This design was run with modified .lib files in place of the original ASAP7 PDK's. Gate delays, capacitances and power were changed (see the excerpt below), so these are not the results of the original ASAP7. The PDK's .lef, .gds and wire RC files are unchanged.

[src/rtl/risc_cpu_pkg.sv]
// Shared definitions for the risc_cpu slice: instruction field codes,
// ALU/shift operations, controller states and the shifter helper.
package risc_cpu_pkg;

  localparam int unsigned WORD_W = 16;
  localparam int unsigned NUM_REGS = 8;

  typedef logic [2:0] reg_idx_t;

  localparam logic [2:0] OPC_ALU = 3'b101;
  localparam logic [2:0] OPC_MOV = 3'b110;
  localparam logic [1:0] MOV_REG = 2'b00;
  localparam logic [1:0] MOV_IMM = 2'b10;

  // ALU op values line up with the op field of OPC_ALU instructions
  typedef enum logic [1:0] {
    ALU_ADD = 2'b00,
    ALU_CMP = 2'b01,
    ALU_AND = 2'b10,
    ALU_MVN = 2'b11
  } alu_op_e;

  typedef enum logic [1:0] {
    SH_NONE = 2'b00,
    SH_LSL  = 2'b01,
    SH_LSR  = 2'b10,
    SH_ASR  = 2'b11
  } shift_e;

  typedef enum logic [2:0] {
    S_WAIT,
    S_DECODE,
    S_WRITE_IMM,
    S_GET_A,
    S_GET_B,
    S_EXEC,
    S_WRITE
  } state_e;

  function automatic logic [15:0] shift_apply(input logic [15:0] b, input logic [1:0] sh);
    logic [15:0] res;
    case (sh)
      SH_LSL:  res = {b[14:0], 1'b0};
      SH_LSR:  res = {1'b0, b[15:1]};
      SH_ASR:  res = {b[15], b[15:1]};
      default: res = b;
    endcase
    return res;
  endfunction

endpackage

[src/rtl/risc_cpu_datapath.sv]
// Datapath: register file, shifter on the B operand, ALU, A/B/C
// pipeline registers and the N/V/Z status registers.
module risc_cpu_datapath
  import risc_cpu_pkg::*;
(
  input  logic        clk,
  input  logic        reset,
  input  logic        i_a_zero,
  input  logic        i_ld_a,
  input  logic        i_ld_b,
  input  logic        i_ld_c,
  input  logic        i_ld_flags,
  input  logic [1:0]  i_alu_op,
  input  logic [1:0]  i_sh,
  input  logic        i_wr_en,
  input  logic        i_wr_imm,
  input  logic [2:0]  i_wr_addr,
  input  logic [2:0]  i_rd_addr_a,
  input  logic [2:0]  i_rd_addr_b,
  input  logic [7:0]  i_imm8,
  output logic [15:0] o_c,
  output logic        o_n,
  output logic        o_v,
  output logic        o_z
);

  logic [15:0] r_a, r_b, r_c;
  logic        Z_out, V_out, N_out;
  logic [15:0] w_rd_a, w_rd_b, w_wr_data, w_b_sh, w_res;
  logic        w_ovf;

  assign w_wr_data = i_wr_imm ? {{8{i_imm8[7]}}, i_imm8} : r_c;

  risc_cpu_regfile REGFILE (
    .clk         (clk),
    .reset       (reset),
    .i_wr_en     (i_wr_en),
    .i_wr_addr   (i_wr_addr),
    .i_wr_data   (w_wr_data),
    .i_rd_addr_a (i_rd_addr_a),
    .i_rd_addr_b (i_rd_addr_b),
    .o_rd_a      (w_rd_a),
    .o_rd_b      (w_rd_b)
  );

  assign w_b_sh = shift_apply(r_b, i_sh);

  always_comb begin
    w_res = '0;
    w_ovf = 1'b0;
    case (alu_op_e'(i_alu_op))
      ALU_ADD: begin
        w_res = r_a + w_b_sh;
        w_ovf = (r_a[15] == w_b_sh[15]) && (w_res[15] != r_a[15]);
      end
      ALU_CMP: begin
        w_res = r_a - w_b_sh;
        w_ovf = (r_a[15] != w_b_sh[15]) && (w_res[15] != r_a[15]);
      end
      ALU_AND: w_res = r_a & w_b_sh;
      default: w_res = ~w_b_sh;
    endcase
  end

  always_ff @(posedge clk or negedge reset) begin
    if (!reset) begin
      r_a   <= '0;
      r_b   <= '0;
      r_c   <= '0;
      Z_out <= 1'b0;
      V_out <= 1'b0;
      N_out <= 1'b0;
    end else begin
      if (i_ld_a) r_a <= i_a_zero ? 16'h0000 : w_rd_a;
      if (i_ld_b) r_b <= w_rd_b;
      if (i_ld_c) r_c <= w_res;
      if (i_ld_flags) begin
        Z_out <= (w_res == 16'h0000);
        N_out <= w_res[15];
        V_out <= w_ovf;
      end
    end
  end

  assign o_c = r_c;
  assign o_n = N_out;
  assign o_v = V_out;
  assign o_z = Z_out;

endmodule

[src/rtl/risc_cpu_regfile.sv]
// Eight 16-bit general-purpose registers R0..R7, two combinational read
// ports and one synchronous write port.
module risc_cpu_regfile
  import risc_cpu_pkg::*;
(
  input  logic        clk,
  input  logic        reset,
  input  logic        i_wr_en,
  input  logic [2:0]  i_wr_addr,
  input  logic [15:0] i_wr_data,
  input  logic [2:0]  i_rd_addr_a,
  input  logic [2:0]  i_rd_addr_b,
  output logic [15:0] o_rd_a,
  output logic [15:0] o_rd_b
);

  logic [15:0] R0, R1, R2, R3, R4, R5, R6, R7;

  always_ff @(posedge clk or negedge reset) begin
    if (!reset) begin
      R0 <= '0; R1 <= '0; R2 <= '0; R3 <= '0;
      R4 <= '0; R5 <= '0; R6 <= '0; R7 <= '0;
    end else if (i_wr_en) begin
      case (i_wr_addr)
        3'd0: R0 <= i_wr_data;
        3'd1: R1 <= i_wr_data;
        3'd2: R2 <= i_wr_data;
        3'd3: R3 <= i_wr_data;
        3'd4: R4 <= i_wr_data;
        3'd5: R5 <= i_wr_data;
        3'd6: R6 <= i_wr_data;
        default: R7 <= i_wr_data;
      endcase
    end
  end

  function automatic logic [15:0] rd_mux(input reg_idx_t idx,
      input logic [15:0] r0, r1, r2, r3, r4, r5, r6, r7);
    logic [15:0] res;
    case (idx)
      3'd0: res = r0;
      3'd1: res = r1;
      3'd2: res = r2;
      3'd3: res = r3;
      3'd4: res = r4;
      3'd5: res = r5;
      3'd6: res = r6;
      default: res = r7;
    endcase
    return res;
  endfunction

  assign o_rd_a = rd_mux(i_rd_addr_a, R0, R1, R2, R3, R4, R5, R6, R7);
  assign o_rd_b = rd_mux(i_rd_addr_b, R0, R1, R2, R3, R4, R5, R6, R7);

endmodule

[src/rtl/risc_cpu.sv]
// Multi-cycle 16-bit CPU top: instruction register and the sequencing FSM
// (WAIT, DECODE, WRITE_IMM, GET_A, GET_B, EXEC, WRITE) driving the datapath.
module risc_cpu
  import risc_cpu_pkg::*;
(
  input  logic        clk,
  input  logic        reset,
  input  logic        s,
  input  logic        load,
  input  logic [15:0] in,
  output logic [15:0] out,
  output logic        N,
  output logic        V,
  output logic        Z,
  output logic        w
);

  state_e      r_state, w_next;
  logic [15:0] r_ir;
  logic [2:0]  w_opc;
  logic [1:0]  w_op, w_sh, w_alu_op;
  reg_idx_t    w_rn, w_rd, w_rm, w_wr_addr;
  logic        w_is_mov_imm, w_is_mov_reg, w_is_alu, w_is_cmp;
  logic        w_ld_a, w_ld_b, w_ld_c, w_ld_flags, w_wr_en, w_wr_imm;

  assign w_opc = r_ir[15:13];
  assign w_op  = r_ir[12:11];
  assign w_rn  = r_ir[10:8];
  assign w_rd  = r_ir[7:5];
  assign w_sh  = r_ir[4:3];
  assign w_rm  = r_ir[2:0];

  assign w_is_mov_imm = (w_opc == OPC_MOV) && (w_op == MOV_IMM);
  assign w_is_mov_reg = (w_opc == OPC_MOV) && (w_op == MOV_REG);
  assign w_is_alu     = (w_opc == OPC_ALU);
  assign w_is_cmp     = w_is_alu && (w_op == ALU_CMP);
  // MOV reg reuses the adder with a zeroed A operand so flags come out right
  assign w_alu_op     = w_is_mov_reg ? ALU_ADD : w_op;
  assign w_wr_addr    = w_is_mov_imm ? w_rn : w_rd;

  always_ff @(posedge clk or negedge reset) begin
    if (!reset) begin
      r_state <= S_WAIT;
      r_ir    <= '0;
    end else begin
      r_state <= w_next;
      if (r_state == S_WAIT && load) r_ir <= in;
    end
  end

  always_comb begin
    w_next     = r_state;
    w_ld_a     = 1'b0;
    w_ld_b     = 1'b0;
    w_ld_c     = 1'b0;
    w_ld_flags = 1'b0;
    w_wr_en    = 1'b0;
    w_wr_imm   = 1'b0;
    case (r_state)
      S_WAIT: if (s) w_next = S_DECODE;
      S_DECODE: begin
        if (w_is_mov_imm)                  w_next = S_WRITE_IMM;
        else if (w_is_mov_reg || w_is_alu) w_next = S_GET_A;
        else                               w_next = S_WAIT;
      end
      S_WRITE_IMM: begin
        w_wr_en  = 1'b1;
        w_wr_imm = 1'b1;
        w_next   = S_WAIT;
      end
      S_GET_A: begin
        w_ld_a = 1'b1;
        w_next = S_GET_B;
      end
      S_GET_B: begin
        w_ld_b = 1'b1;
        w_next = S_EXEC;
      end
      S_EXEC: begin
        w_ld_c     = 1'b1;
        w_ld_flags = 1'b1;
        w_next     = w_is_cmp ? S_WAIT : S_WRITE;
      end
      S_WRITE: begin
        w_wr_en = 1'b1;
        w_next  = S_WAIT;
      end
      default: w_next = S_WAIT;
    endcase
  end

  risc_cpu_datapath DP (
    .clk         (clk),
    .reset       (reset),
    .i_a_zero    (w_is_mov_reg),
    .i_ld_a      (w_ld_a),
    .i_ld_b      (w_ld_b),
    .i_ld_c      (w_ld_c),
    .i_ld_flags  (w_ld_flags),
    .i_alu_op    (w_alu_op),
    .i_sh        (w_sh),
    .i_wr_en     (w_wr_en),
    .i_wr_imm    (w_wr_imm),
    .i_wr_addr   (w_wr_addr),
    .i_rd_addr_a (w_rn),
    .i_rd_addr_b (w_rm),
    .i_imm8      (r_ir[7:0]),
    .o_c         (out),
    .o_n         (N),
    .o_v         (V),
    .o_z         (Z)
  );

  assign w = (r_state == S_WAIT);

endmodule

[config.mk]
export PLATFORM = asap7
export DESIGN_NAME = risc_cpu
export DESIGN_NICKNAME = d
export VERILOG_FILES = /design/src/rtl/risc_cpu_pkg.sv /design/src/rtl/risc_cpu_datapath.sv /design/src/rtl/risc_cpu_regfile.sv /design/src/rtl/risc_cpu.sv
export SDC_FILE = /design/constraint.sdc
export NUM_CORES = 1
export LEC_CHECK = 0
export BC_NLDM_LIB_FILES = /design/modified/asap7sc7p5t_AO_RVT_FF_nldm_211120.lib /design/modified/asap7sc7p5t_INVBUF_RVT_FF_nldm_220122.lib /design/modified/asap7sc7p5t_OA_RVT_FF_nldm_211120.lib /design/modified/asap7sc7p5t_SIMPLE_RVT_FF_nldm_211120.lib /design/modified/asap7sc7p5t_SEQ_RVT_FF_nldm_220123.lib
export BUFFER_PORTS_ARGS = -buffer_cell BUFx4_ASAP7_75t_R
export CAP_MARGIN = 15
export CORE_MARGIN = 3
export CORE_UTILIZATION = 58
export CORNER = BC
export CTS_BUF_LIST = BUFx8_ASAP7_75t_R
export DETAILED_ROUTE_END_ITERATION = 10
export PLACE_DENSITY = 0.86
export SYNTH_ARGS = -nofsm -noshare
export SYNTH_HDL_FRONTEND = slang
export SYNTH_SLANG_ARGS = --single-unit
[constraint.sdc]
# times in ps, capacitances in fF
create_clock -name clk -period 260 [get_ports clk]
set_input_delay 26 -clock clk [delete_from_list [all_inputs] [get_ports clk]]
set_output_delay 26 -clock clk [all_outputs]
set_load 0.5 [all_outputs]
[asap7_excerpts/config.mk]
# Some lines of asap7/config.mk
# A value set with ?= is a default, which the design's own settings replace.
export DONT_USE_CELLS          = *x1p*_ASAP7* *xp*_ASAP7*
export DONT_USE_CELLS          += SDF* ICG*
export IO_PLACER_H             ?= M4
export IO_PLACER_V             ?= M5
export PLACE_DENSITY ?= 0.60
export MIN_ROUTING_LAYER       ?= M2
export MIN_CLK_ROUTING_LAYER   ?= M4
export MAX_ROUTING_LAYER       ?= M7
[asap7_excerpts/tech.lef]
# Some lines of asap7/lef/asap7_tech_1x_201209.lef
LAYER M2
  TYPE ROUTING ;
  DIRECTION HORIZONTAL ;
  WIDTH 0.018 ;
  PITCH 0.045 0.036 ;
END M2
LAYER M3
  TYPE ROUTING ;
  DIRECTION VERTICAL ;
  PITCH 0.036 ;
  WIDTH 0.018 ;
END M3
LAYER M4
  TYPE ROUTING ;
  DIRECTION HORIZONTAL ;
  PITCH 0.048 ;
  WIDTH 0.024 ;
END M4
LAYER M5
  TYPE ROUTING ;
  DIRECTION VERTICAL ;
  PITCH 0.048 ;
  WIDTH 0.024 ;
END M5
LAYER M6
  TYPE ROUTING ;
  DIRECTION HORIZONTAL ;
  PITCH 0.064 ;
  WIDTH 0.032 ;
END M6
LAYER M7
  TYPE ROUTING ;
  DIRECTION VERTICAL ;
  PITCH 0.064 ;
  WIDTH 0.032 ;
  TYPE ROUTING ;
  DIRECTION VERTICAL ;
END M7
# Some lines of asap7/lef/asap7sc7p5t_28_R_1x_220121a.lef
SITE asap7sc7p5t
  CLASS CORE ;
  SIZE 0.054 BY 0.270 ;
END asap7sc7p5t
[asap7_excerpts/setRC.tcl]
# Some lines of asap7/setRC.tcl
# kohm/um and fF/um, for estimates until the routed wires are extracted.
set_layer_rc -layer M2 -resistance 4.62311E-02 -capacitance 1.84542E-01
set_layer_rc -layer M3 -resistance 3.63251E-02 -capacitance 1.53955E-01
set_layer_rc -layer M4 -resistance 2.03083E-02 -capacitance 1.89434E-01
set_layer_rc -layer M5 -resistance 1.93005E-02 -capacitance 1.71593E-01
set_layer_rc -layer M6 -resistance 1.18619E-02 -capacitance 1.76146E-01
set_layer_rc -layer M7 -resistance 1.25311E-02 -capacitance 1.47030E-01
set_wire_rc -signal -resistance 3.23151E-02 -capacitance 1.73323E-01
set_wire_rc -clock -resistance 5.13971E-02 -capacitance 1.44549E-01
[asap7_excerpts/modified/cells.lib]
/* Modified .lib (not the original ASAP7 values) */
/* Excerpt of the modified library that the flow read. Cells: for some kinds of gate, the type with
   the most instances after synthesis of the first run. It also covers part of the worst setup path
   after layout of the first run. Delay tables are given for some arcs of that path, cut to the rows
   and columns near its slews and loads. Where several tables fit an arc's edges, the slowest sets
   its delay; tables that set no delay on this path are left out. The other tables are samples, cut
   to their first index points. All files have the units and conditions of the first. Other cells,
   attributes and tables are omitted. */
/* /design/modified/asap7sc7p5t_AO_RVT_FF_nldm_211120.lib (modified) */
library (asap7sc7p5t_AO_RVT_FF_nldm_211120) {
  delay_model : table_lookup;
  capacitive_load_unit (1,ff);
  leakage_power_unit : "1pW";
  time_unit : "1ps";
  voltage_unit : "1V";
  nom_voltage : 0.77;
  lu_table_template (delay_template_7x7_x1) {
    variable_1 : input_net_transition;
    variable_2 : total_output_net_capacitance;
  }
  power_lut_template (power_template_7x7_x1) {
    variable_1 : input_transition_time;
    variable_2 : total_output_net_capacitance;
  }
  cell (AO21x1_ASAP7_75t_R) {
    area : 0.08748;
    leakage_power () {
      value : 79.5546;
    }
    pin (Y) {
      direction : output;
      function : "(A1 * A2) + (B)";
      max_capacitance : 46.08;
      internal_power () {
        related_pin : "B";
        when : "(!A1 * !A2)";
        rise_power (power_template_7x7_x1) {
          index_1 ("5, 10");
          index_2 ("0.72, 1.44");
          values ( \
            "0.0759834, 0.079558", \
            "0.072335, 0.0752764" \
          );
        }
      }
    }
    pin (A1) {
      direction : input;
      capacitance : 0.576607;
      rise_capacitance : 0.576607;
      fall_capacitance : 0.568785;
    }
    pin (A2) {
      direction : input;
      capacitance : 0.589781;
      rise_capacitance : 0.589781;
      fall_capacitance : 0.589621;
    }
    pin (B) {
      direction : input;
      capacitance : 0.590051;
      rise_capacitance : 0.582941;
      fall_capacitance : 0.590051;
    }
  }
  cell (AO221x1_ASAP7_75t_R) {
    area : 0.1458;
    pin (Y) {
      direction : output;
      function : "(A1 * A2) + (B1 * B2) + (C)";
      max_capacitance : 46.08;
      timing () {
        related_pin : "B1";
        timing_sense : positive_unate;
        timing_type : combinational;
        when : "(A1 * !A2 * B2 * !C)";
        cell_rise (delay_template_7x7_x1) {
          index_1 ("10, 20, 40");
          index_2 ("1.44, 2.88");
          values ( \
            "12.9507, 15.7073", \
            "14.6862, 17.442", \
            "17.2207, 20.0476" \
          );
        }
      }
    }
    pin (A1) {
      direction : input;
      capacitance : 0.48769;
      rise_capacitance : 0.480698;
      fall_capacitance : 0.48769;
    }
    pin (A2) {
      direction : input;
      capacitance : 0.455897;
      rise_capacitance : 0.453252;
      fall_capacitance : 0.455897;
    }
    pin (B1) {
      direction : input;
      capacitance : 0.530505;
      rise_capacitance : 0.530492;
      fall_capacitance : 0.530505;
    }
    pin (B2) {
      direction : input;
      capacitance : 0.499955;
      rise_capacitance : 0.499955;
      fall_capacitance : 0.495235;
    }
    pin (C) {
      direction : input;
      capacitance : 0.497003;
      rise_capacitance : 0.48982;
      fall_capacitance : 0.497003;
    }
  }
}
/* /design/modified/asap7sc7p5t_INVBUF_RVT_FF_nldm_220122.lib (modified) */
library (asap7sc7p5t_INVBUF_RVT_FF_nldm_211120) {
  lu_table_template (delay_template_7x7_x1) {
    variable_1 : input_net_transition;
    variable_2 : total_output_net_capacitance;
  }
  cell (BUFx2_ASAP7_75t_R) {
    area : 0.0729;
    leakage_power () {
      value : 60.0152;
    }
    pin (Y) {
      direction : output;
      function : "A";
      max_capacitance : 92.16;
    }
    pin (A) {
      direction : input;
      capacitance : 0.432782;
      rise_capacitance : 0.432782;
      fall_capacitance : 0.43253;
    }
  }
  cell (BUFx3_ASAP7_75t_R) {
    area : 0.08748;
    pin (Y) {
      direction : output;
      function : "A";
      max_capacitance : 92.16;
      timing () {
        related_pin : "A";
        timing_sense : positive_unate;
        timing_type : combinational;
        cell_fall (delay_template_7x7_x1) {
          index_1 ("5, 10, 20");
          index_2 ("5.76, 11.52, 23.04");
          values ( \
            "11.5515, 14.9099, 21.2632", \
            "12.6773, 16.037, 22.3999", \
            "14.8372, 18.2059, 24.5637" \
          );
        }
      }
    }
    pin (A) {
      direction : input;
      capacitance : 0.520135;
      rise_capacitance : 0.520025;
      fall_capacitance : 0.520135;
    }
  }
  cell (INVx1_ASAP7_75t_R) {
    area : 0.04374;
    leakage_power () {
      value : 23.1575;
    }
    pin (Y) {
      direction : output;
      function : "!A";
      max_capacitance : 46.08;
      timing () {
        related_pin : "A";
        timing_sense : negative_unate;
        timing_type : combinational;
        cell_rise (delay_template_7x7_x1) {
          index_1 ("5, 10, 20");
          index_2 ("0.72, 1.44, 2.88");
          values ( \
            "2.52255, 3.48171, 5.35991", \
            "3.2404, 4.29848, 6.16822", \
            "4.25631, 5.66175, 7.87641" \
          );
        }
      }
    }
    pin (A) {
      direction : input;
      capacitance : 0.512787;
      rise_capacitance : 0.512759;
      fall_capacitance : 0.512787;
    }
  }
}
/* /design/modified/asap7sc7p5t_OA_RVT_FF_nldm_211120.lib (modified) */
library (asap7sc7p5t_OA_RVT_FF_nldm_211120) {
  lu_table_template (delay_template_7x7_x1) {
    variable_1 : input_net_transition;
    variable_2 : total_output_net_capacitance;
  }
  cell (OA211x2_ASAP7_75t_R) {
    area : 0.11664;
    pin (Y) {
      direction : output;
      function : "(A1 * B * C) + (A2 * B * C)";
      max_capacitance : 92.16;
      timing () {
        related_pin : "C";
        timing_sense : positive_unate;
        timing_type : combinational;
        when : "(A1 * A2 * B)";
        cell_fall (delay_template_7x7_x1) {
          index_1 ("5, 10, 20");
          index_2 ("1.44, 2.88");
          values ( \
            "17.6434, 19.5313", \
            "18.6359, 20.5324", \
            "20.7683, 22.668" \
          );
        }
      }
    }
    pin (A1) {
      direction : input;
      capacitance : 0.405875;
      rise_capacitance : 0.402479;
      fall_capacitance : 0.405875;
    }
    pin (A2) {
      direction : input;
      capacitance : 0.427814;
      rise_capacitance : 0.42755;
      fall_capacitance : 0.427814;
    }
    pin (B) {
      direction : input;
      capacitance : 0.327763;
      rise_capacitance : 0.327763;
      fall_capacitance : 0.322718;
    }
    pin (C) {
      direction : input;
      capacitance : 0.335446;
      rise_capacitance : 0.335446;
      fall_capacitance : 0.329356;
    }
  }
  cell (OA22x2_ASAP7_75t_R) {
    area : 0.1458;
    leakage_power () {
      value : 73.282;
    }
    pin (Y) {
      direction : output;
      function : "(A1 * B1) + (A1 * B2) + (A2 * B1) + (A2 * B2)";
      max_capacitance : 92.16;
    }
    pin (A1) {
      direction : input;
      capacitance : 0.45811;
      rise_capacitance : 0.452377;
      fall_capacitance : 0.45811;
    }
    pin (A2) {
      direction : input;
      capacitance : 0.487193;
      rise_capacitance : 0.486966;
      fall_capacitance : 0.487193;
    }
    pin (B1) {
      direction : input;
      capacitance : 0.422402;
      rise_capacitance : 0.422402;
      fall_capacitance : 0.422144;
    }
    pin (B2) {
      direction : input;
      capacitance : 0.463655;
      rise_capacitance : 0.463655;
      fall_capacitance : 0.458716;
    }
  }
}
/* /design/modified/asap7sc7p5t_SIMPLE_RVT_FF_nldm_211120.lib (modified) */
library (asap7sc7p5t_SIMPLE_RVT_FF_nldm_250407) {
  lu_table_template (delay_template_7x7) {
    variable_1 : input_net_transition;
    variable_2 : total_output_net_capacitance;
  }
  power_lut_template (power_template_7x7) {
    variable_1 : input_transition_time;
    variable_2 : total_output_net_capacitance;
  }
  cell (AND2x2_ASAP7_75t_R) {
    area : 0.08748;
    cell_leakage_power : 66.7143;
    leakage_power () {
      value : 66.7143;
    }
    pin (Y) {
      direction : output;
      function : "(A * B)";
      max_capacitance : 92.16;
    }
    pin (A) {
      direction : input;
      capacitance : 0.554216;
      rise_capacitance : 0.554216;
      fall_capacitance : 0.543151;
    }
    pin (B) {
      direction : input;
      capacitance : 0.565471;
      rise_capacitance : 0.564616;
      fall_capacitance : 0.565471;
    }
  }
  cell (AND5x2_ASAP7_75t_R) {
    area : 0.2916;
    pin (Y) {
      direction : output;
      function : "(A * B * C * D * E)";
      max_capacitance : 368.64;
      timing () {
        related_pin : "D";
        timing_sense : positive_unate;
        timing_type : combinational;
        cell_rise (delay_template_7x7) {
          index_1 ("5, 10");
          index_2 ("5.76, 11.52, 23.04");
          values ( \
            "33.2036, 41.6467, 56.6765", \
            "34.1501, 42.5862, 57.6367" \
          );
        }
      }
    }
    pin (A) {
      direction : input;
      capacitance : 1.0649;
      rise_capacitance : 1.06161;
      fall_capacitance : 1.0649;
    }
    pin (B) {
      direction : input;
      capacitance : 1.01783;
      rise_capacitance : 1.01783;
      fall_capacitance : 0.987438;
    }
    pin (C) {
      direction : input;
      capacitance : 1.04898;
      rise_capacitance : 1.04898;
      fall_capacitance : 1.01833;
    }
    pin (D) {
      direction : input;
      capacitance : 1.01635;
      rise_capacitance : 1.01635;
      fall_capacitance : 0.982205;
    }
    pin (E) {
      direction : input;
      capacitance : 1.00486;
      rise_capacitance : 1.00486;
      fall_capacitance : 0.970682;
    }
  }
  cell (FAx1_ASAP7_75t_R) {
    area : 0.20412;
    pin (CON) {
      direction : output;
      function : "(!A * !B) + (!A * !CI) + (!B * !CI)";
      max_capacitance : 46.08;
      timing () {
        related_pin : "B";
        timing_sense : negative_unate;
        timing_type : combinational;
        when : "(A * !CI)";
        cell_fall (delay_template_7x7) {
          index_1 ("10, 20");
          index_2 ("2.88, 5.76");
          values ( \
            "13.299, 20.1479", \
            "15.0548, 21.9337" \
          );
        }
      }
    }
    pin (SN) {
      direction : output;
      function : "(A * B * !CI) + (A * !B * CI) + (!A * B * CI) + (!A * !B * !CI)";
      max_capacitance : 46.08;
    }
    pin (A) {
      direction : input;
      capacitance : 1.83895;
      rise_capacitance : 1.83895;
      fall_capacitance : 1.83726;
    }
    pin (B) {
      direction : input;
      capacitance : 2.01778;
      rise_capacitance : 2.01484;
      fall_capacitance : 2.01778;
    }
    pin (CI) {
      direction : input;
      capacitance : 1.48616;
      rise_capacitance : 1.48414;
      fall_capacitance : 1.48616;
    }
  }
  cell (MAJx2_ASAP7_75t_R) {
    area : 0.13122;
    cell_leakage_power : 164.155;
    leakage_power () {
      value : 164.155;
    }
    pin (Y) {
      direction : output;
      function : "(A * B) + (A * C) + (B * C)";
      max_capacitance : 92.16;
    }
    pin (A) {
      direction : input;
      capacitance : 0.59408;
      rise_capacitance : 0.59408;
      fall_capacitance : 0.593805;
    }
    pin (B) {
      direction : input;
      capacitance : 1.12563;
      rise_capacitance : 1.11569;
      fall_capacitance : 1.12563;
    }
    pin (C) {
      direction : input;
      capacitance : 0.969354;
      rise_capacitance : 0.967059;
      fall_capacitance : 0.969354;
    }
  }
  cell (NAND2x1_ASAP7_75t_R) {
    area : 0.08748;
    cell_leakage_power : 62.0694;
    leakage_power () {
      value : 62.0694;
    }
    pin (Y) {
      direction : output;
      function : "(!A) + (!B)";
      max_capacitance : 46.08;
      timing () {
        related_pin : "B";
        timing_sense : negative_unate;
        timing_type : combinational;
        cell_fall (delay_template_7x7) {
          index_1 ("10, 20, 40");
          index_2 ("0.72, 1.44");
          values ( \
            "3.1073, 4.02342", \
            "3.76323, 4.97933", \
            "4.50692, 6.13895" \
          );
        }
      }
    }
    pin (A) {
      direction : input;
      capacitance : 0.895553;
      rise_capacitance : 0.895553;
      fall_capacitance : 0.867607;
    }
    pin (B) {
      direction : input;
      capacitance : 0.896856;
      rise_capacitance : 0.89552;
      fall_capacitance : 0.896856;
    }
  }
  cell (NOR2x1_ASAP7_75t_R) {
    area : 0.08748;
    cell_leakage_power : 33.0285;
    leakage_power () {
      value : 33.0285;
    }
    pin (Y) {
      direction : output;
      function : "(!A * !B)";
      max_capacitance : 46.08;
      timing () {
        related_pin : "A";
        timing_sense : negative_unate;
        timing_type : combinational;
        cell_rise (delay_template_7x7) {
          index_1 ("5, 10");
          index_2 ("0.72, 1.44, 2.88");
          values ( \
            "5.28561, 6.75721, 9.63547", \
            "6.23502, 7.75359, 10.6463" \
          );
        }
      }
      internal_power () {
        related_pin : "B";
        rise_power (power_template_7x7) {
          index_1 ("5, 10, 20");
          index_2 ("0.72, 1.44, 2.88");
          values ( \
            "0.559466, 0.572395, 0.582794", \
            "0.545091, 0.555813, 0.569943", \
            "0.542551, 0.547991, 0.557003" \
          );
        }
      }
    }
    pin (A) {
      direction : input;
      capacitance : 1.05676;
      rise_capacitance : 1.02117;
      fall_capacitance : 1.05676;
    }
    pin (B) {
      direction : input;
      capacitance : 1.07106;
      rise_capacitance : 1.07106;
      fall_capacitance : 1.06916;
    }
  }
  cell (OR3x1_ASAP7_75t_R) {
    area : 0.08748;
    cell_leakage_power : 87.368;
    leakage_power () {
      value : 87.368;
    }
    pin (Y) {
      direction : output;
      function : "(A) + (B) + (C)";
      max_capacitance : 46.08;
    }
    pin (A) {
      direction : input;
      capacitance : 0.594862;
      rise_capacitance : 0.594862;
      fall_capacitance : 0.593745;
    }
    pin (B) {
      direction : input;
      capacitance : 0.558;
      rise_capacitance : 0.547329;
      fall_capacitance : 0.558;
    }
    pin (C) {
      direction : input;
      capacitance : 0.588104;
      rise_capacitance : 0.576178;
      fall_capacitance : 0.588104;
    }
  }
  cell (OR4x1_ASAP7_75t_R) {
    area : 0.10206;
    pin (Y) {
      direction : output;
      function : "(A) + (B) + (C) + (D)";
      max_capacitance : 46.08;
      timing () {
        related_pin : "B";
        timing_sense : positive_unate;
        timing_type : combinational;
        cell_fall (delay_template_7x7) {
          index_1 ("5, 10, 20");
          index_2 ("0.72, 1.44, 2.88");
          values ( \
            "14.9546, 16.771, 19.7331", \
            "15.5521, 17.3636, 20.3252", \
            "16.9005, 18.7075, 21.6706" \
          );
        }
      }
    }
    pin (A) {
      direction : input;
      capacitance : 0.597806;
      rise_capacitance : 0.597806;
      fall_capacitance : 0.596396;
    }
    pin (B) {
      direction : input;
      capacitance : 0.558417;
      rise_capacitance : 0.547951;
      fall_capacitance : 0.558417;
    }
    pin (C) {
      direction : input;
      capacitance : 0.557224;
      rise_capacitance : 0.545696;
      fall_capacitance : 0.557224;
    }
    pin (D) {
      direction : input;
      capacitance : 0.573703;
      rise_capacitance : 0.56117;
      fall_capacitance : 0.573703;
    }
  }
  cell (TIEHIx1_ASAP7_75t_R) {
    area : 0.04374;
    cell_leakage_power : 0.648635;
    leakage_power () {
      value : 0.648635;
    }
    pin (H) {
      direction : output;
      function : "1";
    }
  }
  cell (XNOR2x2_ASAP7_75t_R) {
    area : 0.16038;
    cell_leakage_power : 109.599;
    leakage_power () {
      value : 109.599;
    }
    pin (Y) {
      direction : output;
      function : "(A * B) + (!A * !B)";
      max_capacitance : 92.16;
      timing () {
        related_pin : "A";
        timing_sense : non_unate;
        timing_type : combinational;
        cell_rise (delay_template_7x7) {
          index_1 ("5, 10, 20");
          index_2 ("1.44, 2.88, 5.76");
          values ( \
            "15.9662, 17.7121, 20.8466", \
            "16.8558, 18.6059, 21.7373", \
            "18.4129, 20.1608, 23.3002" \
          );
        }
      }
    }
    pin (A) {
      direction : input;
      capacitance : 1.12553;
      rise_capacitance : 1.11886;
      fall_capacitance : 1.12553;
    }
    pin (B) {
      direction : input;
      capacitance : 1.05491;
      rise_capacitance : 1.05491;
      fall_capacitance : 0.954946;
    }
  }
}
/* /design/modified/asap7sc7p5t_SEQ_RVT_FF_nldm_220123.lib (modified) */
library (asap7sc7p5t_SEQ_RVT_FF_nldm_220123) {
  lu_table_template (delay_template_7x7) {
    variable_1 : input_net_transition;
    variable_2 : total_output_net_capacitance;
  }
  power_lut_template (passive_power_template_7x1) {
    variable_1 : input_transition_time;
  }
  cell (DFFASRHQNx1_ASAP7_75t_R) {
    area : 0.37908;
    leakage_power () {
      value : 171.604;
    }
    pin (QN) {
      direction : output;
      function : "IQN";
      max_capacitance : 46.08;
      timing () {
        related_pin : "CLK";
        timing_sense : non_unate;
        timing_type : rising_edge;
        cell_fall (delay_template_7x7) {
          index_1 ("10, 20");
          index_2 ("2.88, 5.76, 11.52");
          values ( \
            "23.1814, 27.804, 35.2608", \
            "24.5276, 29.1504, 36.606" \
          );
        }
      }
    }
    pin (CLK) {
      direction : input;
      capacitance : 0.417616;
      rise_capacitance : 0.417616;
      fall_capacitance : 0.417455;
      internal_power () {
        when : "(!D * !RESETN * !SETN * !QN)";
        rise_power (passive_power_template_7x1) {
          index_1 ("5, 10");
          values ( \
            "0.3345, 0.32966" \
          );
        }
      }
    }
    pin (D) {
      direction : input;
      capacitance : 0.517446;
      rise_capacitance : 0.517446;
      fall_capacitance : 0.515024;
    }
    pin (RESETN) {
      direction : input;
      capacitance : 0.666414;
      rise_capacitance : 0.666414;
      fall_capacitance : 0.664251;
    }
    pin (SETN) {
      direction : input;
      capacitance : 0.966502;
      rise_capacitance : 0.964551;
      fall_capacitance : 0.966502;
    }
    ff (IQN,IQNN) {
      clear : "!SETN";
      clocked_on : "CLK";
      next_state : "!D";
      preset : "!RESETN";
    }
  }
}
The following results are with the modified .lib, not the original.
[Word-level counts from Yosys, hierarchy flattened]
Index checks and enable logic that the tools add are counted.
Cells by class
  divide/modulo/power cells: 0
  add/sub/neg operators: 2
  shifts and indexed selects: 0
  reduce and logical (&&, ||, !) cells: 24
  magnitude comparators: 0
  bitwise operators: 3
  equal/unequal tests: 38
  $mul: 0
  mux-type cells: 19
Operators by type and width (count)
  16-bit case mux with 7 select lines: 2
  16-bit case mux with 3 select lines: 2
  3-bit equality test (second input constant): 14
  16-bit 2-to-1 mux: 2
  3-bit by 2-bit equality test with 1-bit output (second input constant): 8
  16-bit adder: 1
  16-bit AND: 1
  16-bit zero test: 1
  16-bit NOT: 1
  2-bit AND reduction: 8
  16-bit subtractor: 1
  3-bit case mux with 5 select lines: 1
  3-bit by 1-bit equality test with 1-bit output (second input constant): 4
  3-bit zero test: 4
  3-bit 2-to-1 mux: 3
  2-bit equality test (second input constant): 4
  7-bit OR reduction: 1
  2-bit by 1-bit equality test with 1-bit output (second input constant): 3
  1-bit logical AND: 6
  2-bit 2-to-1 mux: 3
  1-bit 2-to-1 mux: 5
  2-bit zero test: 2
  1-bit != test: 3
  2-bit != test (second input constant): 1
  other kinds (5): 5
Word-level totals
  output and inout bits: 20
  memories kept: 0
  word-level logic and storage cells: 102
  bits in latches: 0
  input port bits: 20
  register bits after elaboration: 198
  memory bits (read-only): 0
  RAM bits: 0

[Depth between registers and ports, before layout]
Gate-level depths: netlist of the first run.
  word-level depth: 7
  gate-level depth with buffers: 19
  mapped depth without buffers: 16

[By module]
Synthesis of the first run repeated with hierarchy kept, for this count alone.
Unflattened totals
  cells, all modules: 1636
  area total of the unflattened synthesis: 214.880 sq um
Modules (own cells, without submodules)
  risc_cpu_regfile: cells an instance 809, times used 1, area each 114.934 sq um, sequential area each 48.522 sq um
  risc_cpu_datapath: cells an instance 727, times used 1, area each 85.585 sq um, sequential area each 19.333 sq um
  risc_cpu: cells an instance 100, times used 1, area each 14.361 sq um, sequential area each 7.203 sq um

[Worst setup path after synthesis of the first run]
No wires, ideal clock.
  path kind: register to register
  start: register r_ir[3]
  end: register DP.Z_out (netlist: DP.o_z)
  path buffers: 3
  library setup time: 7.1 ps
  arrival time: 259.3 ps
  setup slack: -6.4 ps
  cell stages (with the launch flop): 20
  required time: 252.9 ps
  period minus slack after synthesis: 266.4 ps
  path through: DFFASRHQNx1 BUFx6f BUFx3 BUFx3 NAND2x1 OA211x2 OR2x2 INVx1 FAx1 AND2x2 OA211x2 OR4x1 OAI21x1 AO221x1 OR2x2 AND5x1 NAND2x1 OR5x1 OR5x1 OAI22x1
Between the ends
  cells in the longest elaborated chain, start to end: 5
  elaborated cells between the ends (all ways): 10
  those cells by class: 2 x add/sub; 3 x eq/ne; 2 x mux; 2 x bitwise; 1 x reduce/logical
Ends and longest elaborated chain
  start: declaration: RTL line risc_cpu.sv:19  | logic [15:0] r_ir;
  start signal: assignment: RTL line risc_cpu.sv:47  | if (r_state == S_WAIT && load) r_ir <= in;
  2-bit equality test or 2-bit by 1-bit equality test with 1-bit output (tied branches): RTL line risc_cpu_pkg.sv:42  | case (sh)
  16-bit case mux with 3 select lines *: RTL line risc_cpu_pkg.sv:42
  16-bit subtractor, or another cell as far along: RTL line risc_cpu_datapath.sv:57  | w_res = r_a - w_b_sh;
  16-bit case mux with 3 select lines *: RTL line risc_cpu_datapath.sv:51  | case (alu_op_e'(i_alu_op))
  16-bit zero test *: RTL line risc_cpu_datapath.sv:78  | Z_out <= (w_res == 16'h0000);
  end signal: assignment: RTL line risc_cpu_datapath.sv:78
  end: declaration: RTL line risc_cpu_datapath.sv:28  | logic Z_out, V_out, N_out;
Every way passes the cells marked *; elsewhere a longest branch is shown, timed or not.
A chain may end at the register's enable or synchronous reset.

[Final worst setup path of the first run]
Ends and elaborated chain as after synthesis.

[Cells and area after synthesis of the first run, for the excerpt's cell types]
Cells by type
  DFFASRHQNx1: count 197, area of all instances 74.679 sq um
  AO21x1: count 196, area of all instances 17.146 sq um
  NOR2x1: count 184, area of all instances 16.096 sq um
  BUFx2: count 109, area of all instances 7.946 sq um
  INVx1: count 69, area of all instances 3.018 sq um
  OA22x2: count 66, area of all instances 9.623 sq um
  AND2x2: count 65, area of all instances 5.686 sq um
  NAND2x1: count 65, area of all instances 5.686 sq um
  OA211x2: count 56, area of all instances 6.532 sq um
  OR3x1: count 53, area of all instances 4.636 sq um
  XNOR2x2: count 12, area of all instances 1.925 sq um
  BUFx3: count 12, area of all instances 1.050 sq um
  AO221x1: count 11, area of all instances 1.604 sq um
  MAJx2: count 9, area of all instances 1.181 sq um
  OR4x1: count 8, area of all instances 0.816 sq um
  FAx1: count 2, area of all instances 0.408 sq um
  TIEHIx1: count 1, area of all instances 0.044 sq um
  types not in the excerpt (32): count 338, area of all instances 43.565 sq um
  total: count 1453, area of all instances 201.641 sq um

[Worst setup path after layout of the first run, arc by arc]
Extracted parasitics: loads include the wires, and delays are computed at the effective capacitance, not at the whole load.
Start of the path
  path kind: register to register
  clock arrival at the launching flip-flop: 32.2 ps
Arc by arc
  DFFASRHQNx1: pins CLK -> QN, transitions rise -> fall, wire delay to the input 0.0 ps, input transition 10.9 ps, fanout 5, output load 3.54 fF, arc delay 24.3 ps
  BUFx3: pins A -> Y, transitions fall -> fall, wire delay to the input 0.2 ps, input transition 14.9 ps, fanout 9, output load 6.89 fF, arc delay 14.0 ps
  NAND2x1: pins A -> Y, transitions fall -> rise, wire delay to the input 0.9 ps, input transition 11.4 ps, fanout 5, output load 3.58 fF, arc delay 8.7 ps
  OAI22x1: pins B1 -> Y, transitions rise -> fall, wire delay to the input 0.3 ps, input transition 13.6 ps, fanout 4, output load 4.05 fF, arc delay 10.3 ps
  NAND2x1: pins B -> Y, transitions fall -> rise, wire delay to the input 0.3 ps, input transition 16.8 ps, fanout 1, output load 2.13 fF, arc delay 6.9 ps
  FAx1: pins B -> CON, transitions rise -> fall, wire delay to the input 0.1 ps, input transition 10.8 ps, fanout 4, output load 3.00 fF, arc delay 13.7 ps
  AND2x2: pins A -> Y, transitions fall -> fall, wire delay to the input 0.2 ps, input transition 21.9 ps, fanout 1, output load 0.49 fF, arc delay 17.5 ps
  OA211x2: pins C -> Y, transitions fall -> fall, wire delay to the input 0.0 ps, input transition 4.9 ps, fanout 1, output load 0.73 fF, arc delay 16.7 ps
  OR4x1: pins B -> Y, transitions fall -> fall, wire delay to the input 0.1 ps, input transition 6.1 ps, fanout 1, output load 1.06 fF, arc delay 15.9 ps
  OAI21x1: pins A1 -> Y, transitions fall -> rise, wire delay to the input 0.1 ps, input transition 7.4 ps, fanout 4, output load 3.45 fF, arc delay 9.8 ps
  AO221x1: pins B1 -> Y, transitions rise -> rise, wire delay to the input 0.5 ps, input transition 16.9 ps, fanout 3, output load 2.81 fF, arc delay 16.6 ps
  OR2x2: pins A -> Y, transitions rise -> rise, wire delay to the input 0.3 ps, input transition 13.6 ps, fanout 1, output load 1.12 fF, arc delay 10.3 ps
  AND5x2: pins D -> Y, transitions rise -> rise, wire delay to the input 0.1 ps, input transition 4.4 ps, fanout 2, output load 1.93 fF, arc delay 27.4 ps
  NAND2x1: pins B -> Y, transitions rise -> fall, wire delay to the input 0.1 ps, input transition 12.4 ps, fanout 1, output load 0.52 fF, arc delay 3.0 ps
  OR5x1: pins D -> Y, transitions fall -> fall, wire delay to the input 0.0 ps, input transition 3.5 ps, fanout 1, output load 1.23 fF, arc delay 20.7 ps
  OR5x1: pins E -> Y, transitions fall -> fall, wire delay to the input 0.2 ps, input transition 9.0 ps, fanout 1, output load 0.91 fF, arc delay 20.8 ps
  OAI22x1: pins B1 -> Y, transitions fall -> rise, wire delay to the input 0.1 ps, input transition 7.7 ps, fanout 1, output load 0.60 fF, arc delay 6.1 ps
At the end point
  arrival time: 278.3 ps
  required time: 286.6 ps
  setup slack: 8.3 ps

The following results are with the modified .lib, not the original.
==> summary.txt, run 1 <==
Detailed routing
  – Pre-antenna DRT Iters: 5
  – Number of remaining DRC errors: 0
  – DRT iter0 DRCs: roughly 380
  – Vias: 15370
  – Via-per-instance ratio: 8.740
  – Number of antenna-violating nets in the routed design: 0
  – WL final: ~4900 µm
  – Wirelength per Cell: roughly 2.8 µm

Synth
  – Syn avg cell area: approximately 0.14 µm²
  – Yosys warns: 1
  – Ys async rst share: 100.0%
  – Synth top area share: 37.04%
  – Top_reg_cell synth: DFFASRHQNx1
  – Cell with the most instances after synthesis: DFFASRHQNx1
  – Synth top area cells: DFFASRHQNx1 37%, AO21x1 8.5%, NOR2x1 8.0%, OA22x2 4.8%, BUFx2 3.9%
  – Sequential element share of the synthesized area: 37.04%
  – Gate Count Post-Synth: 1453
  – Top cells by count, synth: 197 x DFFASRHQNx1, 196 x AO21x1, 184 x NOR2x1
  – Synthesized area: a little over 200 µm²
  – Yosys cell types: 49
  – Area leader, netlist: DFFASRHQNx1
  – Synthesis-stage register bit count: approximately 200

Global route
  – First-pass GRT wire length: about 7400 µm
  – GR Util M4: 3.169%
  – Vias in the first global route: 13180
  – Overall Global Routing Usage: 9.401%
  – Total congestion overflow: 0
  – M2 Use GR: just over 20%
  – Grt peak-use layer: M2
  – Largest net degree at the start of global routing: 81
  – Global Route M3 Usage: between 15 and 20%

Placed design
  – Hpwl dp: 3516 µm
  – Port bufs: 39
  – Gp weighted congestion: 0.6116
  – Pre-CTS worst setup slack: between 10 and 15 ps
  – Placed instance area: 211.1 µm²

Cells and area
  – # fillers: 1627
  – Multi-input gate area: 113.5 µm²
  – Layout area overhead: 7.701%
  – N_diodes: 0
  – FF/Latch Area: 74.68 µm²
  – Ratio of cells with drive above 1 in the final layout: 29.22%
  – Final core utilization: 63.68%
  – Finished layout cell area: 217.2 µm²
  – Layout net count: 1631

Worst setup path
  – CP Capture Type: flop
  – WS Path Type: flop to flop
  – Slowest stage cell on the critical path: AND5x2
  – Cell Chain, Critical Path: BUFx3 > NAND2x1 > OAI22x1 > NAND2x1 > FAx1 > AND2x2 > OA211x2 > OR4x1 > OAI21x1 > AO221x1 > OR2x2 > AND5x2 > NAND2x1 > OR5x1 > OR5x1 > OAI22x1
  – Worst reg-to-reg setup slack: 8 ps
  – Slowest stage delay, CP: around 27 ps
  – Crit-path max FO: 9
  – Cell mode on critical path: NAND2x1
  – CP arrival: 278 ps
  – CP Launch Type: flop
  – CP required: 287 ps

CTS
  – Later-pin clock latency in the skew report: 35 ps
  – Post-CTS setup buffer count: 0
  – Clk buf depth: 2
  – Cts-stage hold buffer count: 0
  – Clock-pin slew on the worst setup and hold paths: 11 ps
  – CTS sink count: roughly 200
  – # resized after CTS: 0
  – CTS Buf Count: 17
  – CTS tree: built
  – H-tree levels: 4
  – Clock root cell: BUFx8

Pwr
  – Flop pwr share: 30.9%
  – Combinational share of power: between 50% and 60%
  – NetSw: 3210 µW
  – Pleak: 0.09393 µW
  – Tot Pwr: about 6600 µW
  – Cell-internal power: 3349 µW
  – Max VDD drop: 0.009468 V
  – Switching Fraction: 48.94%
  – PwrDens: approximately 30000 nW/µm²
  – Clock power share: 9.5%

Die
  – Top-level port count: 40
  – DIE AREA: 607.4 µm²
  – Core ar.: 341.1 µm²
  – Site Rows: 68
  – Chip width: ~25 µm
  – Starting Density: 59.12%
  – Die height: around 25 µm

Status
  – Status: finished, final reports clean

Timing
  – Fin crit share: 96.82%
  – RSZ-0062 raised after global routing: false
  – Setup TNS: 0 ps
  – Post-route setup slack: 8.263 ps
  – Min Tclk post-route: between 200 and 300 ps
  – Slew headroom: 65.29%
  – Endpoints failing hold: 0
  – Slew Limit Fails: 0
  – Max Clk Rate: 3972 MHz
  – Worst Tran Pin Value: 111.1 ps
  – Worst Clk Skew: ~4.5 ps
  – # setup viols final: 0

Job
  – Max-Cap Viols: 0

Min path
  – Worst Hold Class: input port to asynchronous set/reset pin
worst paths after layout:
| check | start | to | cells after the start |
|---|---|---|---|
| worst max-delay path | r_ir[3] | DP.o_z | 16 |
| worst min-delay path | reset | r_ir[11] | 1 |
| worst max register to register | r_ir[3] | DP.o_z | 16 |
| worst min register to register | DP.o_z | DP.o_z | 1 |
| max in group asynchronous | reset | DP.REGFILE.R4[8] | 2 |
| min in group clk | in[6] | r_ir[6] | 2 |
per-layer routing:
| metal | vias to the layer above | wire (µm) | part of all wire, % |
|---|---|---|---|
| M7 | - | 0 | 0 |
| M6 | 0 | 1 | 0.020 |
| M5 | 4 | 134 | 2.7 |
| M4 | 145 | 815 | 17 |
| M3 | 1460 | 2498 | 51 |
| M2 | 8454 | 1486 | 30 |
| M1 | 5302 | - | - |
metrics by stage:
step,instances,hold slack (ps)
after floorplan,1649,16.83
after global placement,1726,17.51
after detailed placement,1726,17.84
after CTS,1758,1.881
after global routing,1758,2.737
final,1758,3.055
placed cells by master, fill, tap and decap left out, types with 9 or more instances in the layout:
master       Yosys  routed
AO211x2         17      17
INVx1           69      69
AOI211x1        13      13
OAI21x1         18      18
OR3x1           53      53
BUFx8            0      17
NAND2x1         65      65
AOI21x1         33      33
BUFx3           12      26
AND2x2          65      65
NOR2x1         184     183
AO221x1         11      11
OA22x2          66      66
BUFx4            0      39
AND3x1          29      29
XNOR2x2         12      12
OR2x2           43      43
TIEHIx1          1     197
OA21x2          51      51
AO21x1         196     196
OA222x2         23      23
OAI22x1         22      22
OA211x2         56      56
DFFASRHQNx1    197     197
AND4x1          22      22
MAJx2            9       9
logic make-up after synthesis:
logic type / synth area share [%]
AO/OA/AOI/OAI: 31.52
flip-flops: 37.04
XOR/XNOR: 1.193
adder cells (fa/ha/maj): 0.7881
buffers and inverters: 6.782
other: 0.02169
AND/OR/NAND/NOR: 22.66
worst max-delay path: cells and delay by family, from the launching register on:
kind	cells	cell delay, ps
and+or+nand+nor	9	131
DFF	1	24
adders and majority gates	1	14
buffers and inverters	1	14
AOI/OAI and AO/OA	5	60
power groups by stage:
stage                     clock network, µW  registers [µW]  logic, µW
after floorplan                           0            1860       3480
after global placement                    0            2020       3790
after detailed placement                  0            2030       3840
after CTS                               621            2020       3850
after global routing                    653            2050       4050
final                                   622            2030       3910
cell type report:
type | count | share of cell area [%]
tie | 197 | 3.968
sequential | 197 | 34.39
inverter | 70 | 1.423
clock buffer | 17 | 1.370
clock inverter | 15 | 1.423
tap | 136 | 1.826
multi-input combinational | 1054 | 52.25
timing repair buffer | 72 | 3.350
Power figures use the tool's default switching activity.
==> inputs of run 2 (changes only) <==
--- a/config.mk
+++ b/config.mk
@@ -9,11 +9,11 @@
 export BUFFER_PORTS_ARGS = -buffer_cell BUFx4_ASAP7_75t_R
 export CAP_MARGIN = 15
 export CORE_MARGIN = 3
-export CORE_UTILIZATION = 58
+export CORE_UTILIZATION = 60
 export CORNER = BC
 export CTS_BUF_LIST = BUFx8_ASAP7_75t_R
 export DETAILED_ROUTE_END_ITERATION = 10
-export PLACE_DENSITY = 0.86
+export PLACE_DENSITY = 0.85
 export SYNTH_ARGS = -nofsm -noshare
 export SYNTH_HDL_FRONTEND = slang
 export SYNTH_SLANG_ARGS = --single-unit
==> constraint.sdc (replaced) <==
# times in ps, capacitances in fF
create_clock -name clk -period 325 [get_ports clk]
set_input_delay 32.5 -clock clk [delete_from_list [all_inputs] [get_ports clk]]
set_output_delay 32.5 -clock clk [all_outputs]
set_load 0.5 [all_outputs]
The following results are with the modified .lib, not the original.
==> run 2 against run 1 <==
Compared with the run above:
- register-to-register slack gained 42 ps
- clock-buffer cell count is the same
- final cell count shrank 1.1%
- via count shrank 1.1%
- hold slack gained 8.8 ps
- non-clock buffer count shrank 17
- global-route usage grew 0.33 points
- first-iteration DRC count grew 27%
==> summary.txt, run 2 (synthesis results as in run 1) <==
Status
  – Status: finished, final reports clean

Timing
  – Post-route setup slack: 49.94 ps
  – # setup viols final: 0
  – Max Clk Rate: 3636 MHz
  – Endpoints failing hold: 0
  – Worst Clk Skew: 6.273 ps
  – Worst Tran Pin Value: between 100 and 150 ps
  – Setup TNS: 0 ps
  – Hold_ws: 11.82 ps
  – Slew Limit Fails: 0
  – RSZ-0062 raised after global routing: false
  – Min Tclk post-route: roughly 280 ps
  – Fin crit share: between 80% and 90%
  – Slew headroom: 54.64%

Worst setup path
  – CP arrival: 301 ps
  – Crit-path max FO: 30
  – Slowest stage cell on the critical path: DFFASRHQNx1
  – R2R Path Start: r_ir[4]
  – CP required: 351 ps
  – CP Launch Type: flop
  – R2r worst-path depth: 12
  – Slowest stage delay, CP: 33 ps
  – CP Depth: 12
  – Cell mode on critical path: OA211x2
  – Critical path's top delay family: compound AO/OA/AOI/OAI gates
  – WS Path Type: flop to flop
  – Buf/Inv on CP: 2
  – CP Capture Type: flop
  – Terminus of the critical flop-to-flop path: DP.o_z
  – Worst reg-to-reg setup slack: 50 ps
  – Cell Chain, Critical Path: BUFx3 > INVx1 > AO211x2 > AOI211x1 > AND2x4 > OA221x2 > OA211x2 > OA211x2 > OA211x2 > OR5x1 > OR5x1 > OAI22x1

Global route
  – First-pass GRT wire length: around 7300 µm
  – Total congestion overflow: 0
  – Vias in the first global route: 13180
  – Largest net degree at the start of global routing: about 80
  – Overall Global Routing Usage: 9.726%

CTS
  – Post-CTS setup buffer count: 0
  – Cts-stage hold buffer count: 0
  – CTS tree: built
  – Clk buf depth: 2
  – Clock root cell: BUFx8
  – # resized after CTS: 0
  – Later-pin clock latency in the skew report: about 36 ps
  – Clock-pin slew on the worst setup and hold paths: about 13 ps
  – CTS Buf Count: 17
  – H-tree levels: 4
  – CTS sink count: 197

Pwr
  – Max VDD drop: 0.006155 V
  – Flop pwr share: roughly 32%
  – Switching Fraction: 48.93%
  – Clock power share: a little under a tenth
  – PwrDens: 24180 nW/µm²
  – NetSw: 2535 µW
  – Cell-internal power: 2646 µW
  – Tot Pwr: 5180 µW
  – Pleak: just over 0.09 µW
  – Combinational share of power: 58.4%

Die
  – Die height: ~24 µm
  – Top-level port count: 40
  – Chip width: 24.33 µm
  – Site Rows: 67
  – Core ar.: 331.2 µm²
  – Starting Density: 60.89%
  – DIE AREA: 592.0 µm²

Min path
  – Worst Hold Path EP: r_ir[0]
  – Worst Hold Class: input port to flop
  – Hold path depth: 2
  – Min-delay src: in[0]

Placed design
  – Hpwl dp: 3434 µm
  – Port bufs: 39
  – # placed instances: 1707
  – Pre-CTS worst setup slack: between 50 and 60 ps
  – Gp weighted congestion: 0.5862

Detailed routing
  – WL final: 4902 µm
  – DRT iter0 DRCs: 487
  – Number of antenna-violating nets in the routed design: 0
  – Number of remaining DRC errors: 0
  – Via-per-instance ratio: 8.739
  – Vias: 15200
  – Pre-antenna DRT Iters: 4
  – Wirelength per Cell: 2.819 µm

Cells and area
  – N_diodes: 0
  – Ratio of cells with drive above 1 in the final layout: 28.35%
  – Layout net count: 1614
  – Commonest cells after routing, fill and taps aside: 197 x DFFASRHQNx1, 197 x TIEHIx1, 196 x AO21x1
  – Non-Filler Instances: ~1700
  – Layout area overhead: 6.269%

Job
  – Max-Cap Viols: 0
-- run 2: changes by cell type in the layout (fill, tap and decap cells not counted), sizes merged --
cell     delta
BUF        -17
CKINVDC     -3
INV         +3
-- run 2: worst max-delay path by stage --
stage | start | slack, ps | to
after CTS | r_ir[4] | 56 | DP.o_z
after floorplan | r_ir[3] | 59 | DP.o_z
after detailed placement | r_ir[4] | 59 | DP.o_z
after global routing | r_ir[4] | 46 | DP.o_z
after global placement | r_ir[4] | 63 | DP.o_z
final | r_ir[4] | 50 | DP.o_z
-- run 2: area by class of cell --
class                           instances  area, µm²
Fill cell                            1677      116.9
Multi-Input combinational cell       1054      113.2
Sequential cell                       197      74.68
Tie cell                              197      8.617
Timing Repair Buffer                   55      5.438
Tap cell                              134      3.907
Inverter                               70      3.076
Clock buffer                           17      2.974
Clock inverter                         15      2.347
-- run 2: power groups by stage --
stage | sequential (µW) | combinational (µW) | clock [µW]
2_1_floorplan | 1490 | 2770 | 0
3_3_place_gp | 1680 | 2930 | 0
3_5_place_dp | 1680 | 2970 | 0
4_1_cts | 1670 | 2980 | 476
5_1_grt | 1700 | 3140 | 498
6_report | 1680 | 3020 | 477
-- run 2: per-layer routing --
metal	track usage, %	vias up	wire [µm]
M6	0	0	0
M2	21.32	8411	1524
M5	2.231	0	130
M1	-	5268	-
M7	0	-	0
M4	2.988	127	762
M3	20.55	1391	2485
-- run 2: per-stage QoR --
step,area (µm²),util [%]
detailed placement,209.0,63.10
global route,214.3,64.71
floorplan,210.2,-
CTS,214.3,64.71
finish,214.3,64.71
global placement,209.0,63.10
==> inputs of run 3 (changes only) <==
--- a/config.mk
+++ b/config.mk
@@ -5,15 +5,16 @@
 export SDC_FILE = /design/constraint.sdc
 export NUM_CORES = 1
 export LEC_CHECK = 0
+export ABC_AREA = 1
 export BC_NLDM_LIB_FILES = /design/modified/asap7sc7p5t_AO_RVT_FF_nldm_211120.lib /design/modified/asap7sc7p5t_INVBUF_RVT_FF_nldm_220122.lib /design/modified/asap7sc7p5t_OA_RVT_FF_nldm_211120.lib /design/modified/asap7sc7p5t_SIMPLE_RVT_FF_nldm_211120.lib /design/modified/asap7sc7p5t_SEQ_RVT_FF_nldm_220123.lib
 export BUFFER_PORTS_ARGS = -buffer_cell BUFx4_ASAP7_75t_R
 export CAP_MARGIN = 15
 export CORE_MARGIN = 3
-export CORE_UTILIZATION = 60
+export CORE_UTILIZATION = 58
 export CORNER = BC
 export CTS_BUF_LIST = BUFx8_ASAP7_75t_R
 export DETAILED_ROUTE_END_ITERATION = 10
-export PLACE_DENSITY = 0.85
+export PLACE_DENSITY = 0.86
 export SYNTH_ARGS = -nofsm -noshare
 export SYNTH_HDL_FRONTEND = slang
 export SYNTH_SLANG_ARGS = --single-unit
==> constraint.sdc (replaced) <==
# times in ps, capacitances in fF
create_clock -name clk -period 230 [get_ports clk]
set_input_delay 23 -clock clk [delete_from_list [all_inputs] [get_ports clk]]
set_output_delay 23 -clock clk [all_outputs]
set_load 0.5 [all_outputs]
The following results are with the modified .lib, not the original.
==> run 3 against run 2 <==
Compared with the run above:
- global-route usage is 0.26 points higher
- clock-buffer cell count is 2 higher
- area after synthesis is 7.8% higher
- sequential share of layout area is 3.0 points lower
- final cell count is 23% higher
- power is 78% higher
- critical path depth is 2 lower
- cell area is 9.3% higher
- hold slack worse by 10 ps
- wire length is 12% higher
- via count is 11% higher
- first-iteration DRC count is 3.5% lower
==> summary.txt, run 3 <==
Cells and area
  – # fillers: 1768
  – Layout net count: 2004
  – Final core utilization: 64.11%
  – Layout area overhead: 7.745%
  – N_diodes: 0
  – Ratio of cells with drive above 1 in the final layout: 16.49%
  – Non-Filler Instances: 2135
  – Most common cell after layout, fill and taps aside: INVx1
  – Commonest cells after routing, fill and taps aside: 422 x INVx1, 281 x NAND2x1, 197 x DFFASRHQNx1, 197 x TIEHIx1, 173 x AO21x1

Status
  – Status: finished, final reports clean

Synth
  – Synth top area cells: DFFASRHQNx1 34%, NAND2x1 11%, INVx1 8.5%, OA21x2 7.7%, NAND3x1 7.5%
  – Sequential element share of the synthesized area: around a third
  – Synthesized area: 217.4 µm²
  – Area leader, netlist: DFFASRHQNx1
  – Top_reg_cell synth: DFFASRHQNx1
  – Yosys warns: 1
  – Ys async rst share: between 90% and 100%
  – Syn avg cell area: 0.1209 µm²
  – Cell with the most instances after synthesis: INVx1
  – Yosys cell types: 35
  – Gate Count Post-Synth: 1798
  – Synth top area share: between 30% and 40%
  – Top cells by count, synth: 422 x INVx1, 281 x NAND2x1, 197 x DFFASRHQNx1
  – Synthesis-stage register bit count: 197

CTS
  – CTS Buf Count: 17
  – Cts-stage hold buffer count: 0
  – Clk buf depth: 2
  – CTS tree: built
  – Clock-pin slew on the worst setup and hold paths: roughly 12 ps
  – H-tree levels: 4
  – Later-pin clock latency in the skew report: 34 ps
  – Post-CTS setup buffer count: 0
  – Clock root cell: BUFx8
  – CTS sink count: 197
  – # resized after CTS: 0

Worst setup path
  – CP required: 255 ps
  – CP Capture Type: flop
  – Slowest stage cell on the critical path: DFFASRHQNx1
  – CP arrival: 204 ps
  – R2r worst-path depth: 10
  – WS Path Type: flop to flop
  – Terminus of the critical flop-to-flop path: DP.REGFILE.R2[12]
  – Critical path's top delay family: simple AND/OR/NAND/NOR gates
  – Worst reg-to-reg setup slack: 51 ps
  – Buf/Inv on CP: 3
  – CP Launch Type: flop
  – Cell Chain, Critical Path: INVx1 > NAND2x1 > NOR2x1 > INVx1 > NAND2x1 > OA21x2 > NOR2x1 > BUFx6f > AO21x1 > OA21x2
  – Crit-path max FO: 48
  – R2R Path Start: r_ir[12]
  – Slowest stage delay, CP: around 27 ps

Die
  – Starting Density: between 50% and 60%
  – Top-level port count: 40
  – DIE AREA: 643.2 µm²
  – Die height: 25.36 µm
  – Chip width: 25.36 µm
  – Site Rows: 70
  – Core ar.: around 370 µm²

Global route
  – First-pass GRT wire length: just over 8000 µm
  – Largest net degree at the start of global routing: 89
  – Total congestion overflow: 0
  – Vias in the first global route: 14920
  – Overall Global Routing Usage: 9.983%

Placed design
  – Port bufs: 39
  – Hpwl dp: 3944 µm
  – Gp weighted congestion: 0.6226
  – # placed instances: 2103

Timing
  – Endpoints failing hold: 0
  – Slew headroom: 29.14%
  – RSZ-0062 raised after global routing: false
  – Min Tclk post-route: 178.8 ps
  – Fin crit share: 77.74%
  – Worst Tran Pin Value: 226.8 ps
  – Max Clk Rate: between 5000 and 6000 MHz
  – Worst Clk Skew: 3.614 ps
  – Setup TNS: 0 ps
  – Slew Limit Fails: 0
  – # setup viols final: 0

Detailed routing
  – Pre-antenna DRT Iters: 5
  – WL final: roughly 5500 µm
  – Number of antenna-violating nets in the routed design: 0
  – Vias: roughly 17000
  – Number of remaining DRC errors: 0
  – Via-per-instance ratio: 7.902
  – DRT iter0 DRCs: 470
  – Wirelength per Cell: 2.574 µm

Pwr
  – Pleak: 0.09855 µW
  – Max VDD drop: 0.01037 V
  – PwrDens: 39350 nW/µm²

Min path
  – Worst Hold Class: input port to asynchronous set/reset pin

Job
  – Max-Cap Viols: 0
==> run 3: report_power, final <==
group / switching (µW) / internal, µW
logic: 4240 / 1870
clock network: 449 / 247
registers: 329 / 2090
==> run 3: stage by stage <==
stage	cell area, µm²	power [µW]	hold WS (ps)	worst slack (ps)
after floorplan	226.0	7559	14.89	72.92
after global placement	228.8	8316	18.40	60.83
after detailed placement	228.8	8430	18.66	57.85
after CTS	234.3	9123	3.792	56.70
after global routing	234.3	9516	2.518	44.95
final	234.3	9217	1.600	51.19
==> run 3: final cells by class <==
class	instances	area (µm²)	share of cell area [%]
Clock inverter	13	2.143	0.9149
Tie cell	197	8.617	3.678
Timing Repair Buffer	55	5.672	2.421
Sequential cell	197	74.68	31.88
Inverter	440	19.64	8.384
Multi-Input combinational cell	1074	116.1	49.56
Clock buffer	19	3.324	1.419
Tap cell	140	4.082	1.743
==> run 3: worst max path at each step <==
stage | to | start | cells after the start | slack [ps]
after detailed placement | DP.o_n | r_ir[4] | 21 | 58
after global placement | DP.o_z | r_ir[4] | 22 | 61
after CTS | DP.o_z | r_ir[4] | 22 | 57
after floorplan | DP.o_z | r_ir[4] | 23 | 73
final | DP.REGFILE.R2[12] | r_ir[12] | 10 | 51
after global routing | DP.o_z | r_ir[4] | 22 | 45
==> run 3: cell families (layout without fill, tap and decap cells) <==
logic type                 after synthesis  in the layout  share of synthesized area [%]
DFF                                    197            197                          34.35
AOI/OAI and AO/OA                      562            562                          27.24
other                                    1            197                        0.02012
and+or+nand+nor                        509            509                          25.91
adders and majority gates                3              3                         0.2481
buffers and inverters                  526            527                          12.23
==> run 3: metal layers <==
layer / global-route usage [%] / wire, µm
M6: 0 / 8
M3: 21.47 / 2816
M7: 0 / 0
M5: 2.196 / 165
M4: 3.378 / 1000
M2: 21.16 / 1504
